### config.mk
export PLATFORM = ihp-sg13g2
export DESIGN_NAME = hazard_ctrl_flat
export DESIGN_NICKNAME = d
export VERILOG_FILES = /design/src/rtl/hazard_ctrl_if.sv /design/src/rtl/hazard_ctrl.sv /design/src/flat_wrapper.sv
export SDC_FILE = /design/constraint.sdc
export NUM_CORES = 1
export LEC_CHECK = 0
export ABC_AREA = 1
export BUFFER_PORTS_ARGS = -buffer_cell sg13g2_buf_2
export CAP_MARGIN = 30
export CORE_AREA = 24 24 87 90
export CTS_CLUSTER_DIAMETER = 120
export DETAILED_ROUTE_END_ITERATION = 16
export DIE_AREA = 0 0 111 114
export SLEW_MARGIN = 25
export SYNTH_ARGS = -nofsm -noshare
export SYNTH_HDL_FRONTEND = slang
export SYNTH_SLANG_ARGS = --single-unit
### constraint.sdc
create_clock -name clk_i -period 1.7 [get_ports clk_i]
set_clock_uncertainty 0.05 [all_clocks]
set_input_delay 0.085 -clock clk_i [delete_from_list [all_inputs] [get_ports clk_i]]
set_output_delay 0.085 -clock clk_i [all_outputs]
set_load 0.05 [all_outputs]
### src/rtl/hazard_ctrl_if.sv
// ----------------------------------------------------------------------------
// hazard_ctrl_if
//
// Bundles the signals exchanged between the pipeline datapath and the hazard
// and control unit. Signal suffixes are written from the hazard unit's point
// of view: *_i are observed by the unit, *_o are driven by it.
//
// Modports:
//   slave  - hazard unit side (observes operand/status, drives stall/flush)
//   master - pipeline side (drives operand/status, observes stall/flush)
//
// Signals:
//   id_rs1_addr_i / id_rs2_addr_i  [4:0]  source registers of the ID instruction
//   id_rs1_used_i / id_rs2_used_i         ID instruction really reads rs1/rs2
//   ex_rd_i                        [4:0]  destination register of the EX instruction
//   ex_memread_en_i                       EX instruction is a load
//   ex_redirect_i                         taken branch/jump resolved in EX
//   mem_req_i                             MEM stage holds a load/store
//   mem_ready_i                           data memory completes the access
//   pc_stall_o                            hold PC
//   if_id_stall_o / if_id_flush_o         IF/ID register control
//   id_ex_stall_o / id_ex_flush_o         ID/EX register control
//   ex_mem_stall_o                        hold EX/MEM
// ----------------------------------------------------------------------------
interface hazard_ctrl_if;

    logic [4:0] id_rs1_addr_i;
    logic [4:0] id_rs2_addr_i;
    logic       id_rs1_used_i;
    logic       id_rs2_used_i;
    logic [4:0] ex_rd_i;
    logic       ex_memread_en_i;
    logic       ex_redirect_i;
    logic       mem_req_i;
    logic       mem_ready_i;

    logic       pc_stall_o;
    logic       if_id_stall_o;
    logic       if_id_flush_o;
    logic       id_ex_stall_o;
    logic       id_ex_flush_o;
    logic       ex_mem_stall_o;

    modport slave (
        input  id_rs1_addr_i,
        input  id_rs2_addr_i,
        input  id_rs1_used_i,
        input  id_rs2_used_i,
        input  ex_rd_i,
        input  ex_memread_en_i,
        input  ex_redirect_i,
        input  mem_req_i,
        input  mem_ready_i,
        output pc_stall_o,
        output if_id_stall_o,
        output if_id_flush_o,
        output id_ex_stall_o,
        output id_ex_flush_o,
        output ex_mem_stall_o
    );

    modport master (
        output id_rs1_addr_i,
        output id_rs2_addr_i,
        output id_rs1_used_i,
        output id_rs2_used_i,
        output ex_rd_i,
        output ex_memread_en_i,
        output ex_redirect_i,
        output mem_req_i,
        output mem_ready_i,
        input  pc_stall_o,
        input  if_id_stall_o,
        input  if_id_flush_o,
        input  id_ex_stall_o,
        input  id_ex_flush_o,
        input  ex_mem_stall_o
    );

endinterface : hazard_ctrl_if

### src/rtl/hazard_ctrl.sv
// ----------------------------------------------------------------------------
// hazard_ctrl
//
// Hazard and control unit for the five-stage core. Detects load-use hazards
// and data-memory waits, handles EX-stage redirects, and drives the stall and
// flush controls of the PC and the IF/ID, ID/EX and EX/MEM stage registers.
// A three-state FSM (RUN / MEM_WAIT / SQUASH) sequences multi-cycle memory
// waits and the one-cycle squash of the fetch word that is already in flight
// from the synchronous instruction memory when a redirect happens.
//
// Ports:
//   clk_i        core clock, rising edge
//   n_rst        asynchronous active-low reset
//   hz_if        hazard_ctrl_if.slave - operand/status inputs, stall/flush outputs
//   stall_cnt_o  [31:0] cycles with pc_stall_o high      (HAZARD_PERF_CNT_EN only)
//   flush_cnt_o  [31:0] cycles with if_id_flush_o high   (HAZARD_PERF_CNT_EN only)
//
// Configuration:
//   HAZARD_PERF_CNT_EN - when defined, adds the two wrapping 32-bit
//                        performance counters and their output ports.
//
// Priority of events in any cycle: memory wait > redirect > (owed squash) >
// load-use. All stall/flush outputs are combinational from state and inputs.
// ----------------------------------------------------------------------------
module hazard_ctrl (
    input  logic         clk_i,
    input  logic         n_rst,
`ifdef HAZARD_PERF_CNT_EN
    output logic [31:0]  stall_cnt_o,
    output logic [31:0]  flush_cnt_o,
`endif
    hazard_ctrl_if.slave hz_if
);

    typedef enum logic [1:0] {
        ST_RUN      = 2'd0,
        ST_MEM_WAIT = 2'd1,
        ST_SQUASH   = 2'd2
    } state_e;

    // One bit per stage-register control line, kept together so the decode
    // below can assign a whole control pattern at once.
    typedef struct packed {
        logic pc_stall;
        logic if_id_stall;
        logic if_id_flush;
        logic id_ex_stall;
        logic id_ex_flush;
        logic ex_mem_stall;
    } ctl_t;

    localparam ctl_t CTL_STALL_ALL = '{pc_stall: 1'b1, if_id_stall: 1'b1, if_id_flush: 1'b0,
                                       id_ex_stall: 1'b1, id_ex_flush: 1'b0, ex_mem_stall: 1'b1};
    localparam ctl_t CTL_REDIRECT  = '{pc_stall: 1'b0, if_id_stall: 1'b0, if_id_flush: 1'b1,
                                       id_ex_stall: 1'b0, id_ex_flush: 1'b1, ex_mem_stall: 1'b0};
    localparam ctl_t CTL_SQUASH    = '{pc_stall: 1'b0, if_id_stall: 1'b0, if_id_flush: 1'b1,
                                       id_ex_stall: 1'b0, id_ex_flush: 1'b0, ex_mem_stall: 1'b0};
    localparam ctl_t CTL_BUBBLE    = '{pc_stall: 1'b1, if_id_stall: 1'b1, if_id_flush: 1'b0,
                                       id_ex_stall: 1'b0, id_ex_flush: 1'b1, ex_mem_stall: 1'b0};

    state_e state_q, state_d;
    logic   pend_squash_q, pend_squash_d;   // squash owed when MEM_WAIT ends
    ctl_t   ctl;                            // ungated control decision
    ctl_t   ctl_out;                        // control after reset gating

    logic   load_use;
    logic   mem_wait;
    logic   rs1_hit;
    logic   rs2_hit;
    logic   take_run;                       // evaluate the RUN rules this cycle
    logic   take_squash;                    // evaluate the squash rules this cycle

    // ------------------------------------------------------------------------
    // Hazard detection
    // ------------------------------------------------------------------------
    // A load into x0 never produces a value worth waiting for.
    assign rs1_hit  = hz_if.id_rs1_used_i && (hz_if.id_rs1_addr_i == hz_if.ex_rd_i);
    assign rs2_hit  = hz_if.id_rs2_used_i && (hz_if.id_rs2_addr_i == hz_if.ex_rd_i);
    assign load_use = hz_if.ex_memread_en_i && (hz_if.ex_rd_i != 5'd0) && (rs1_hit || rs2_hit);
    assign mem_wait = hz_if.mem_req_i && !hz_if.mem_ready_i;

    // ------------------------------------------------------------------------
    // State register
    // ------------------------------------------------------------------------
    // NOTE: sequential state uses non-blocking assignments so every register
    // samples the pre-edge value of every other register.
    always_ff @(posedge clk_i or negedge n_rst) begin
        if (!n_rst) begin
            state_q       <= ST_RUN;
            pend_squash_q <= 1'b0;
        end else begin
            state_q       <= state_d;
            pend_squash_q <= pend_squash_d;
        end
    end

    // ------------------------------------------------------------------------
    // Next-state and control decode
    // ------------------------------------------------------------------------
    // NOTE: every variable written here gets a default first; a path that
    // leaves one unassigned would infer a latch.
    always_comb begin
        state_d       = state_q;
        pend_squash_d = pend_squash_q;
        ctl           = '0;
        take_run      = 1'b0;
        take_squash   = 1'b0;

        unique case (state_q)
            ST_RUN: begin
                take_run = 1'b1;
            end

            // EX (and with it ex_redirect_i) is frozen while we wait, so a
            // redirect seen during the wait is simply acted on at exit.
            ST_MEM_WAIT: begin
                if (mem_wait) begin
                    ctl = CTL_STALL_ALL;
                end else if (pend_squash_q) begin
                    take_squash = 1'b1;
                end else begin
                    take_run = 1'b1;
                end
            end

            // The squash is deferred when memory stalls the pipe; the fetch
            // word in flight is held in place, so it is still discarded later.
            ST_SQUASH: begin
                if (mem_wait) begin
                    ctl           = CTL_STALL_ALL;
                    state_d       = ST_MEM_WAIT;
                    pend_squash_d = 1'b1;
                end else begin
                    take_squash = 1'b1;
                end
            end

            default: begin
                state_d       = ST_RUN;
                pend_squash_d = 1'b0;
            end
        endcase

        if (take_run) begin
            pend_squash_d = 1'b0;
            if (mem_wait) begin
                ctl     = CTL_STALL_ALL;
                state_d = ST_MEM_WAIT;
            end else if (hz_if.ex_redirect_i) begin
                // Any load-use on the ID instruction is moot: it is squashed.
                ctl     = CTL_REDIRECT;
                state_d = ST_SQUASH;
            end else if (load_use) begin
                ctl     = CTL_BUBBLE;
                state_d = ST_RUN;
            end else begin
                state_d = ST_RUN;
            end
        end

        // The ID slot holds the bubble inserted by the redirect, so load-use
        // is not considered during the squash cycle. A new redirect restarts
        // the squash sequence.
        if (take_squash) begin
            pend_squash_d = 1'b0;
            if (hz_if.ex_redirect_i) begin
                ctl     = CTL_REDIRECT;
                state_d = ST_SQUASH;
            end else begin
                ctl     = CTL_SQUASH;
                state_d = ST_RUN;
            end
        end
    end

    // NOTE: the combinational hazard paths are gated by n_rst so the pipeline
    // sees no stall or flush while reset is asserted.
    assign ctl_out = n_rst ? ctl : '0;

    assign hz_if.pc_stall_o     = ctl_out.pc_stall;
    assign hz_if.if_id_stall_o  = ctl_out.if_id_stall;
    assign hz_if.if_id_flush_o  = ctl_out.if_id_flush;
    assign hz_if.id_ex_stall_o  = ctl_out.id_ex_stall;
    assign hz_if.id_ex_flush_o  = ctl_out.id_ex_flush;
    assign hz_if.ex_mem_stall_o = ctl_out.ex_mem_stall;

    // ------------------------------------------------------------------------
    // Performance counters
    // ------------------------------------------------------------------------
`ifdef HAZARD_PERF_CNT_EN
    logic [31:0] stall_cnt_q;
    logic [31:0] flush_cnt_q;

    // Both counters wrap naturally at 2^32.
    always_ff @(posedge clk_i or negedge n_rst) begin
        if (!n_rst) begin
            stall_cnt_q <= 32'd0;
            flush_cnt_q <= 32'd0;
        end else begin
            if (ctl_out.pc_stall) begin
                stall_cnt_q <= stall_cnt_q + 32'd1;
            end
            if (ctl_out.if_id_flush) begin
                flush_cnt_q <= flush_cnt_q + 32'd1;
            end
        end
    end

    assign stall_cnt_o = stall_cnt_q;
    assign flush_cnt_o = flush_cnt_q;
`endif

endmodule : hazard_ctrl

### src/flat_wrapper.sv
// flat-port wrapper written by rule: the top's interface ports become plain ports
module hazard_ctrl_flat 
  (clk_i, n_rst, hz_if_id_rs1_addr_i, hz_if_id_rs2_addr_i, hz_if_id_rs1_used_i, hz_if_id_rs2_used_i, hz_if_ex_rd_i, hz_if_ex_memread_en_i, hz_if_ex_redirect_i, hz_if_mem_req_i, hz_if_mem_ready_i, hz_if_pc_stall_o, hz_if_if_id_stall_o, hz_if_if_id_flush_o, hz_if_id_ex_stall_o, hz_if_id_ex_flush_o, hz_if_ex_mem_stall_o);
  hazard_ctrl_if hz_if_i ();
  input  logic clk_i;
  input  logic n_rst;
  input wire logic [$bits(hz_if_i.id_rs1_addr_i)-1:0] hz_if_id_rs1_addr_i;
  input wire logic [$bits(hz_if_i.id_rs2_addr_i)-1:0] hz_if_id_rs2_addr_i;
  input wire logic [$bits(hz_if_i.id_rs1_used_i)-1:0] hz_if_id_rs1_used_i;
  input wire logic [$bits(hz_if_i.id_rs2_used_i)-1:0] hz_if_id_rs2_used_i;
  input wire logic [$bits(hz_if_i.ex_rd_i)-1:0] hz_if_ex_rd_i;
  input wire logic [$bits(hz_if_i.ex_memread_en_i)-1:0] hz_if_ex_memread_en_i;
  input wire logic [$bits(hz_if_i.ex_redirect_i)-1:0] hz_if_ex_redirect_i;
  input wire logic [$bits(hz_if_i.mem_req_i)-1:0] hz_if_mem_req_i;
  input wire logic [$bits(hz_if_i.mem_ready_i)-1:0] hz_if_mem_ready_i;
  output wire logic [$bits(hz_if_i.pc_stall_o)-1:0] hz_if_pc_stall_o;
  output wire logic [$bits(hz_if_i.if_id_stall_o)-1:0] hz_if_if_id_stall_o;
  output wire logic [$bits(hz_if_i.if_id_flush_o)-1:0] hz_if_if_id_flush_o;
  output wire logic [$bits(hz_if_i.id_ex_stall_o)-1:0] hz_if_id_ex_stall_o;
  output wire logic [$bits(hz_if_i.id_ex_flush_o)-1:0] hz_if_id_ex_flush_o;
  output wire logic [$bits(hz_if_i.ex_mem_stall_o)-1:0] hz_if_ex_mem_stall_o;
  assign hz_if_i.id_rs1_addr_i = hz_if_id_rs1_addr_i;
  assign hz_if_i.id_rs2_addr_i = hz_if_id_rs2_addr_i;
  assign hz_if_i.id_rs1_used_i = hz_if_id_rs1_used_i;
  assign hz_if_i.id_rs2_used_i = hz_if_id_rs2_used_i;
  assign hz_if_i.ex_rd_i = hz_if_ex_rd_i;
  assign hz_if_i.ex_memread_en_i = hz_if_ex_memread_en_i;
  assign hz_if_i.ex_redirect_i = hz_if_ex_redirect_i;
  assign hz_if_i.mem_req_i = hz_if_mem_req_i;
  assign hz_if_i.mem_ready_i = hz_if_mem_ready_i;
  assign hz_if_pc_stall_o = hz_if_i.pc_stall_o;
  assign hz_if_if_id_stall_o = hz_if_i.if_id_stall_o;
  assign hz_if_if_id_flush_o = hz_if_i.if_id_flush_o;
  assign hz_if_id_ex_stall_o = hz_if_i.id_ex_stall_o;
  assign hz_if_id_ex_flush_o = hz_if_i.id_ex_flush_o;
  assign hz_if_ex_mem_stall_o = hz_if_i.ex_mem_stall_o;
  hazard_ctrl u_core (.clk_i(clk_i), .n_rst(n_rst), .hz_if(hz_if_i));
endmodule
==> results_tabular.tex, run 1 <==
\begin{tabular}{lr}
\hline
Metric & Value \\
\hline
\multicolumn{2}{l}{\textbf{Logic synthesis}} \\
\quad Synthesized area divided by synthesized cell count & 9.842 sq um \\
\quad Mapped cell area & approximately 650 sq um \\
\quad Sequential-to-total area share from yosys stat & 22.63\% \\
\quad Distinct cell type count of the synthesized netlist & 16 \\
\quad Synth warnings & 1 \\
\quad Number of synthesized register bits & 3 \\
\quad Gate Count Post-Synth & 66 \\
\quad Syn Nets & 89 \\
\multicolumn{2}{l}{\textbf{GRT}} \\
\quad Metal2 capacity usage during global routing & about 4.8\% \\
\quad Wire length of the first global-routing pass & 3139 microns \\
\quad Busiest metal layer after global routing & Metal2 \\
\quad Congestion Overflow GR & 0 \\
\quad Maximum number of pins on one net before global-route repair & 8 \\
\quad Total routing usage reported by global routing & approximately 2.3\% \\
\quad Via count of the first global-routing pass & 532 \\
\quad Metal3 Track Usage GR & 4.518\% \\
\quad Antenna violations before repair & 0 \\
\quad Global routing Metal4 resource utilization & 0\% \\
\multicolumn{2}{l}{\textbf{Finish}} \\
\quad Diode count & 0 \\
\quad Area added between synthesis and finish & 41.90\% \\
\quad Layout Nets & 120 \\
\quad Share of post-route cells with drive strength above 1 & 34.38\% \\
\quad Total of fill cells in the finished design & between 200 and 300 \\
\multicolumn{2}{l}{\textbf{Detailed routing}} \\
\quad Remaining antenna violation count & 0 \\
\quad Initial DRT Pass Iterations & 4 \\
\quad Vias after detailed routing & between 400 and 500 \\
\quad Count of unresolved DRC violations after routing & 0 \\
\quad Average vias per placed instance & roughly 4.7 \\
\quad Routed Metal2 length & 919 microns \\
\quad Average wire per cell in the routed design & 21.58 microns \\
\quad Routed wl Metal3 & between 1000 and 1500 microns \\
\quad Initial DRC count & 33 \\
\quad Detailed-route wire length & between 2000 and 2500 microns \\
\quad Metal4 WL & 8 microns \\
\multicolumn{2}{l}{\textbf{Floorplanning}} \\
\quad Core footprint & 0.003803 sq mm \\
\quad Area of the die & roughly 0.013 sq mm \\
\quad I/O pin cnt & 29 \\
\quad Chip height & 114 microns \\
\quad Die Span X & between 100 and 150 microns \\
\quad Number of well taps & 0 \\
\quad Effective utilization at floorplan & between 15 and 20\% \\
\quad Std cell rows & 16 \\
\multicolumn{2}{l}{\textbf{Pwr}} \\
\quad Total power of the final layout & 0.2302 mW \\
\quad VDD IR-drop max & 1261 uV \\
\quad Power Density & 249.8 mW/mm\^{}2 \\
\quad Leakage & $\sim$180 nW \\
\multicolumn{2}{l}{\textbf{Critical path}} \\
\quad Crit Path Category & reg -> out \\
\quad Crit path required time & about 1.6 ns \\
\quad Critical Path Sink Type & output port \\
\quad Arr. time, crit path & 0.98 ns \\
\quad Number of cell instances on the worst register-to-register path & 5 \\
\quad Startpoint type of the worst setup path & register \\
\quad Worst Path Max Fanout & 3 \\
\multicolumn{2}{l}{\textbf{Clock network}} \\
\quad Clock Root Buffer & sg13g2\_buf\_2 \\
\quad TritonCTS sink count & 3 \\
\quad Clock edge transition at the registers on the reported setup and hold paths & 0.03 ns \\
\quad Hold buffers post-CTS & 0 \\
\quad CTS HTree Levels & 1 \\
\quad Clock Tree Buf Depth & 2 \\
\quad Clock latency on the worst-skew pair & around 0.14 ns \\
\quad Clock tree from TritonCTS & built \\
\quad Post-CTS setup buffer count & 0 \\
\quad Inserted Clock Buffers & 3 \\
\quad Post-CTS sizing & 0 \\
\multicolumn{2}{l}{\textbf{STA}} \\
\quad Setup violators final & 0 \\
\quad Fraction of the cycle the final worst path needs & 65.70\% \\
\quad Maximum clock frequency & roughly 0.90 GHz \\
\quad Setup repair after global routing missed its margin & no \\
\quad Min Clock Period, post-route & about 1.1 ns \\
\quad Post-Route Setup TNS & 0 ns \\
\quad Number of pins with negative max-slew slack in the final report & 0 \\
\quad Number of max-fanout violations in the final report & 0 \\
\quad Number of hold-slack violations in the final timing report & 0 \\
\quad Normalized max-slew margin & 93.65\% \\
\quad Worst Tran Pin Value & 0.1592 ns \\
\multicolumn{2}{l}{\textbf{Run status}} \\
\quad Status & completed \\
\multicolumn{2}{l}{\textbf{Min path}} \\
\quad Class of the worst hold path & in -> reg \\
\quad Cells on Worst Hold Path & 3 \\
\multicolumn{2}{l}{\textbf{Placement}} \\
\quad Placed wire-length estimate after detailed placement & 1827 microns \\
\quad PortBufs & 28 \\
\quad Global placer's final weighted congestion & 0.5274 \\
\multicolumn{2}{l}{\textbf{Job}} \\
\quad Number of maximum-capacitance violations & 0 \\
\hline
\end{tabular}
-- through the flow --
step | instances | util (%) | worst slack (ns) | hold WS [ns] | instance area, sq um
after floorplan | 66 | - | 0.3222 | 0.1320 | 649.6
after CTS | 96 | 24.24 | 0.5800 | 0.07819 | 921.7
after detailed placement | 92 | 23.38 | 0.7440 | 0.2237 | 889.1
after global routing | 96 | 24.24 | 0.4967 | 0.1021 | 921.7
after global placement | 92 | 23.38 | 0.7618 | 0.2199 | 889.1
final | 96 | 24.24 | 0.5831 | 0.08207 | 921.7
-- path summary, 6_finish.rpt --
check                                          from                   end  slack [ns]
worst min register to register    u_core.state_q[1]  u_core.pend_squash_q        0.31
max in group asynchronous                     n_rst  u_core.pend_squash_q        1.46
min in group asynchronous                     n_rst     u_core.state_q[1]        0.12
worst max-delay path              u_core.state_q[0]   hz_if_if_id_stall_o        0.58
worst min-delay path            hz_if_ex_redirect_i     u_core.state_q[1]        0.08
worst max register to register    u_core.state_q[0]  u_core.pend_squash_q        1.07
-- synthesized netlist by cell type (all sizes together) --
library cell,instances,area share [%]
and2,1,1.4
xor2,2,4.5
nand2b,2,2.8
xnor2,3,6.7
nand3,3,4.2
nor4,1,1.7
dfrbpq,3,23
nor2,9,11
inv,12,10
o21ai,1,1.4
buf,2,2.2
nor3,2,2.8
nand2,22,25
a21oi,3,4.2
-- worst max-delay path: stages, from the launching register on --
cell and delay, ns:
sg13g2_dfrbpq_1 0.19, sg13g2_a21oi_1 0.13, sg13g2_nand2_1 0.11, sg13g2_a21oi_1 0.10
sg13g2_nand3_1 0.11, sg13g2_nand2_1 0.06, sg13g2_buf_2 0.15
-- placed cells by master (no fill, tap or decap), drive strengths merged --
master	n
nor4	1
xnor2	3
nand3	3
o21ai	1
nor3	2
dfrbpq	3
nand2b	2
and2	1
nand2	22
xor2	2
a21oi	3
nor2	9
inv	13
buf	31
-- report_power, final --
part | internal (mW) | switching, mW | total [mW]
clock network | 0.0362 | 0.0235 | 0.0599
registers | 0.0994 | 0.00127 | 0.101
logic | 0.0300 | 0.0396 | 0.0696
-- registers in the layout, summed over array words and instances, names as in the netlist --
name,flops
u_core.state_q,2
u_core.pend_squash_q,1
-- area by class of cell --
| type | instances | area (sq um) | share of cell area, % |
|---|---|---|---|
| Inverter | 12 | 67.13 | 7.283 |
| Sequential cell | 3 | 147.0 | 15.94 |
| Timing Repair Buffer | 28 | 254.0 | 27.56 |
| Clock buffer | 3 | 27.22 | 2.953 |
| Clock inverter | 1 | 5.443 | 0.5906 |
| Multi-Input combinational cell | 49 | 420.9 | 45.67 |
-- per-layer routing --
metal   vias to the layer above  part of all wire [%]
Metal2                      193                    44
Metal4                        0                  0.39
Metal1                      258                     -
Metal3                        2                    55
Metal5                        -                     0
-- logic make-up (layout without fill, tap and decap cells) --
kind of cell,count (synthesis),after routing,synth area share (%)
AOI/OAI and AO/OA,4,4,5.587
buffers and inverters,14,44,12.57
xor gates and xnor gates,5,5,11.17
DFF,3,3,22.63
and+or+nand+nor,40,40,48.04
Note: power is estimated with default switching activity, not from simulation.
==> inputs of run 2 (changes only) <==
--- a/config.mk
+++ b/config.mk
@@ -5,7 +5,7 @@
 export SDC_FILE = /design/constraint.sdc
 export NUM_CORES = 1
 export LEC_CHECK = 0
-export ABC_AREA = 1
+export ABC_AREA = 0
 export BUFFER_PORTS_ARGS = -buffer_cell sg13g2_buf_2
 export CAP_MARGIN = 30
 export CORE_AREA = 24 24 87 90
==> constraint.sdc (replaced) <==
create_clock -name clk_i -period 1.15 [get_ports clk_i]
set_clock_uncertainty 0.05 [all_clocks]
set_input_delay 0.0575 -clock clk_i [delete_from_list [all_inputs] [get_ports clk_i]]
set_output_delay 0.0575 -clock clk_i [all_outputs]
set_load 0.05 [all_outputs]
==> run 2 against run 1 <==
  * Largest cell class unchanged
  * Clock-buffer cell count stayed put
  * Clock power is 48% higher
  * Power is 50% higher
  * Synthesized cell count is 35% lower
  * Sequential share of layout area is 0.65 points higher
  * Sequential cell count stayed put
  * Area after synthesis is 7.8% lower
  * Die area stayed put
  * Critical path depth is 1 lower
  * Utilization is 0.67 points lower
  * Global-route usage is 0.15 points lower
==> results_tabular.tex, run 2 <==
\begin{tabular}{lr}
\hline
Metric & Value \\
\hline
\multicolumn{2}{l}{\textbf{Run status}} \\
\quad Status & completed \\
\multicolumn{2}{l}{\textbf{Finish}} \\
\quad Largest register by flop count & u\_core.state\_q \\
\quad Layout Nets & 98 (-18\%) \\
\quad Final core occ & 23.57\% (-0.67 points) \\
\quad Diode count & 0 (unchanged) \\
\quad Total of fill cells in the finished design & 285 (-1.7\%) \\
\quad Most common cell after layout, fill and taps aside & sg13g2\_buf\_2 \\
\quad Flip-flop count of the largest register after layout & 2 (unchanged) \\
\quad Final Instance Area & 896.3 sq um (-2.8\%) \\
\quad Area added between synthesis and finish & 49.70\% \\
\quad Commonest cells after routing, fill and taps aside & sg13g2\_buf\_2, sg13g2\_xor2\_1, sg13g2\_inv\_1 \\
\quad Share of post-route cells with drive strength above 1 & 47.30\% (+13 points) \\
\quad Biggest regs & u\_core.state\_q x2, u\_core.pend\_squash\_q x1 \\
\multicolumn{2}{l}{\textbf{Placement}} \\
\quad Instance area after placement & 845.5 sq um (-4.9\%) \\
\quad Worst slack at placement & 0.2058 ns (-0.5382 ns) \\
\quad Placed wire-length estimate after detailed placement & 1750 microns (-4.2\%) \\
\quad Global placer's final weighted congestion & 0.5302 (+0.53\%) \\
\quad PortBufs & 28 (unchanged) \\
\multicolumn{2}{l}{\textbf{Pwr}} \\
\quad Int Power & 0.2532 mW (+53\%) \\
\quad Total power of the final layout & 0.3456 mW (+50\%) \\
\quad Proportion of power drawn by combinational gates & 30.7\% (+0.5 points) \\
\quad Sw Pwr & 0.09220 mW (+43\%) \\
\quad Sequential cell fraction of total power & 43.6\% (-0.2 points) \\
\quad Sw Ratio & 26.68\% (-1.3 points) \\
\quad VDD IR-drop max & 689.7 uV (-45\%) \\
\quad Share of power burned in the clock network & 25.7\% (-0.3 points) \\
\quad Leakage & 182.5 nW (+0.33\%) \\
\quad Power Density & 385.6 mW/mm\^{}2 (+54\%) \\
\multicolumn{2}{l}{\textbf{GRT}} \\
\quad Wire length of the first global-routing pass & 2800 microns (-11\%) \\
\quad Maximum number of pins on one net before global-route repair & 9 (+1) \\
\quad Via count of the first global-routing pass & 413 (-22\%) \\
\quad Congestion Overflow GR & 0 (unchanged) \\
\quad Total routing usage reported by global routing & 2.186\% (-0.15 points) \\
\quad Antenna violations before repair & 0 (unchanged) \\
\multicolumn{2}{l}{\textbf{STA}} \\
\quad Post-route worst setup slack & 0.1133 ns (-0.4698 ns) \\
\quad Number of max-fanout violations in the final report & 0 (unchanged) \\
\quad Min Clock Period, post-route & 1.037 ns \\
\quad Normalized max-slew margin & 91.82\% (-1.8 points) \\
\quad Setup repair after global routing missed its margin & yes \\
\quad Maximum clock frequency & a little under 1 GHz \\
\quad Number of hold-slack violations in the final timing report & 0 (unchanged) \\
\quad Worst Tran Pin Value & 0.2051 ns (+0.04586 ns) \\
\quad Number of pins with negative max-slew slack in the final report & 0 (unchanged) \\
\quad Fraction of the cycle the final worst path needs & 90.15\% \\
\quad Setup violators final & 0 (unchanged) \\
\multicolumn{2}{l}{\textbf{Clock network}} \\
\quad Clock Root Buffer & sg13g2\_buf\_2 \\
\quad Clock Tree Buf Depth & 2 (unchanged) \\
\quad Clock latency on the worst-skew pair & 0.14 ns (about the same) \\
\quad Inserted Clock Buffers & 3 (unchanged) \\
\quad Hold buffers post-CTS & 0 (unchanged) \\
\quad CTS HTree Levels & 1 (unchanged) \\
\quad Clock tree from TritonCTS & built \\
\quad Clock edge transition at the registers on the reported setup and hold paths & 0.03 ns (about the same) \\
\quad TritonCTS sink count & 3 (unchanged) \\
\multicolumn{2}{l}{\textbf{Detailed routing}} \\
\quad Vias after detailed routing & 385 (-15\%) \\
\quad Initial DRT Pass Iterations & 3 (-1) \\
\quad Metal4 WL & 0 microns (-100\%) \\
\quad Detailed-route wire length & 1928 microns (-6.9\%) \\
\quad Initial DRC count & 30 (-9.1\%) \\
\quad Remaining antenna violation count & 0 (unchanged) \\
\quad Count of unresolved DRC violations after routing & 0 (unchanged) \\
\quad Routed wl Metal3 & 1028 microns (-10\%) \\
\quad Routed Metal2 length & 899 microns (-2.2\%) \\
\quad Average vias per placed instance & 5.203 (+10\%) \\
\quad Average wire per cell in the routed design & 26.05 microns (+21\%) \\
\multicolumn{2}{l}{\textbf{Critical path}} \\
\quad Slowest stage delay, CP & 0.19 ns (about the same) \\
\quad Largest delay share family, worst path & compound AO/OA/AOI/OAI gates \\
\quad Critical Path Sink Type & output port \\
\quad CP bufs+invs & 1 (unchanged) \\
\quad Startpoint type of the worst setup path & register \\
\quad Critical Path, Cell by Cell & nand2b\_1, a21oi\_2, nand4\_1, o21ai\_1, buf\_4 \\
\quad Library cell contributing the largest single delay on the critical path & sg13g2\_dfrbpq\_2 \\
\quad Crit Path Category & reg -> out \\
\quad Arr. time, crit path & 0.93 ns (-0.05 ns) \\
\quad Worst Path Max Fanout & 3 (unchanged) \\
\quad Crit path required time & 1.04 ns (-0.52 ns) \\
\multicolumn{2}{l}{\textbf{Logic synthesis}} \\
\quad Mapped cell area & 598.8 sq um (-7.8\%) \\
\quad Synth warnings & 1 (unchanged) \\
\quad Most frequent cell after synthesis & sg13g2\_xor2\_1 \\
\quad Syn Nets & 66 (-26\%) \\
\quad Gate Count Post-Synth & 43 (-35\%) \\
\quad Synthesized area divided by synthesized cell count & 13.92 sq um (+41\%) \\
\quad Area fraction of the dominant cell type after synthesis & 24.55\% (-0.034 points) \\
\quad Most used flip-flop cell after synthesis & sg13g2\_dfrbpq\_1 \\
\quad Synth area leaders & sg13g2\_dfrbpq\_1, sg13g2\_xor2\_1, sg13g2\_nor4\_2 \\
\quad Number of synthesized register bits & 3 (unchanged) \\
\quad Distinct cell type count of the synthesized netlist & 20 (+4) \\
\quad Cell type contributing the most total cell area after synthesis & sg13g2\_dfrbpq\_1 \\
\quad Sequential-to-total area share from yosys stat & 24.55\% (+1.9 points) \\
\multicolumn{2}{l}{\textbf{Job}} \\
\quad Number of maximum-capacitance violations & 0 (unchanged) \\
\multicolumn{2}{l}{\textbf{Floorplanning}} \\
\quad Core footprint & 0.003803 sq mm (unchanged) \\
\quad Effective utilization at floorplan & 15.74\% (-1.3 points) \\
\quad Chip height & 114 microns (unchanged) \\
\quad I/O pin cnt & 29 (unchanged) \\
\quad Number of well taps & 0 (unchanged) \\
\quad Die Span X & 111 microns (unchanged) \\
\quad Std cell rows & 16 (unchanged) \\
\quad Area of the die & 0.01265 sq mm (unchanged) \\
\multicolumn{2}{l}{\textbf{Min path}} \\
\quad Class of the worst hold path & in -> reg \\
\hline
\end{tabular}
==> run 2: through the flow <==
stage / TNS [ns] / cells / hold slack (ns)
2_1_floorplan: -0.1105 / 43 / 0.09797
3_3_place_gp: 0 / 69 / 0.1816
3_5_place_dp: 0 / 69 / 0.1772
4_1_cts: 0 / 73 / 0.02937
5_1_grt: -0.02195 / 74 / 0.02141
6_report: 0 / 74 / 0.03443
==> run 2: routing by layer <==
layer	share of wire [%]	up-vias	global-route usage, %
Metal1	-	212	-
Metal2	47	173	4.859
Metal3	53	0	3.978
Metal4	0	0	0
Metal5	0	-	0
==> run 2: final timing paths <==
path                                        endpoint  cells after the start  slack (ns)                 from
min in group asynchronous          u_core.state_q[1]                      1        0.09                n_rst
worst max register to register  u_core.pend_squash_q                      3        0.49    u_core.state_q[0]
max in group asynchronous          u_core.state_q[0]                      1        0.94                n_rst
worst min-delay path               u_core.state_q[1]                      2        0.03  hz_if_ex_redirect_i
worst max-delay path                hz_if_pc_stall_o                      5        0.11    u_core.state_q[1]
worst min register to register  u_core.pend_squash_q                      2        0.32    u_core.state_q[0]
==> run 2: area by class of cell <==
class | instances | area [sq um] | share of cell area (%)
clock inverter | 1 | 5.443 | 0.6073
timing repair buffer | 29 | 272.2 | 30.36
sequential | 3 | 148.8 | 16.60
clock buffer | 3 | 27.22 | 3.036
inverter | 3 | 16.33 | 1.822
multi-input combinational | 35 | 426.4 | 47.57
==> run 2: cell families (layout without fill, tap and decap cells) <==
| family | after synthesis | count (layout) | synth area share, % |
|---|---|---|---|
| AND/OR/NAND/NOR | 19 | 19 | 35.15 |
| XOR/XNOR | 10 | 10 | 24.24 |
| AO/OA/AOI/OAI | 5 | 5 | 7.873 |
| buffers and inverters | 5 | 36 | 5.152 |
| flip-flops | 3 | 3 | 24.55 |
| multiplexers | 1 | 1 | 3.030 |
==> run 2: repair_timing <==
| item | CTS | global route |
|---|---|---|
| endpoints found under the hold margin | 0 | 0 |
| endpoints found under the setup margin | 0 | 2 |
| setup buffers | 0 | 1 |
| gates resized for setup | 0 | 2 |
==> run 2: power groups by stage <==
stage / Clock (mW) / Sequential [mW] / Combinational, mW
after global placement: 0 / 0.152 / 0.103
after CTS: 0.0916 / 0.151 / 0.105
after floorplan: 0 / 0.151 / 0.0602
after detailed placement: 0 / 0.153 / 0.104
final: 0.0888 / 0.151 / 0.106
after global routing: 0.101 / 0.151 / 0.116
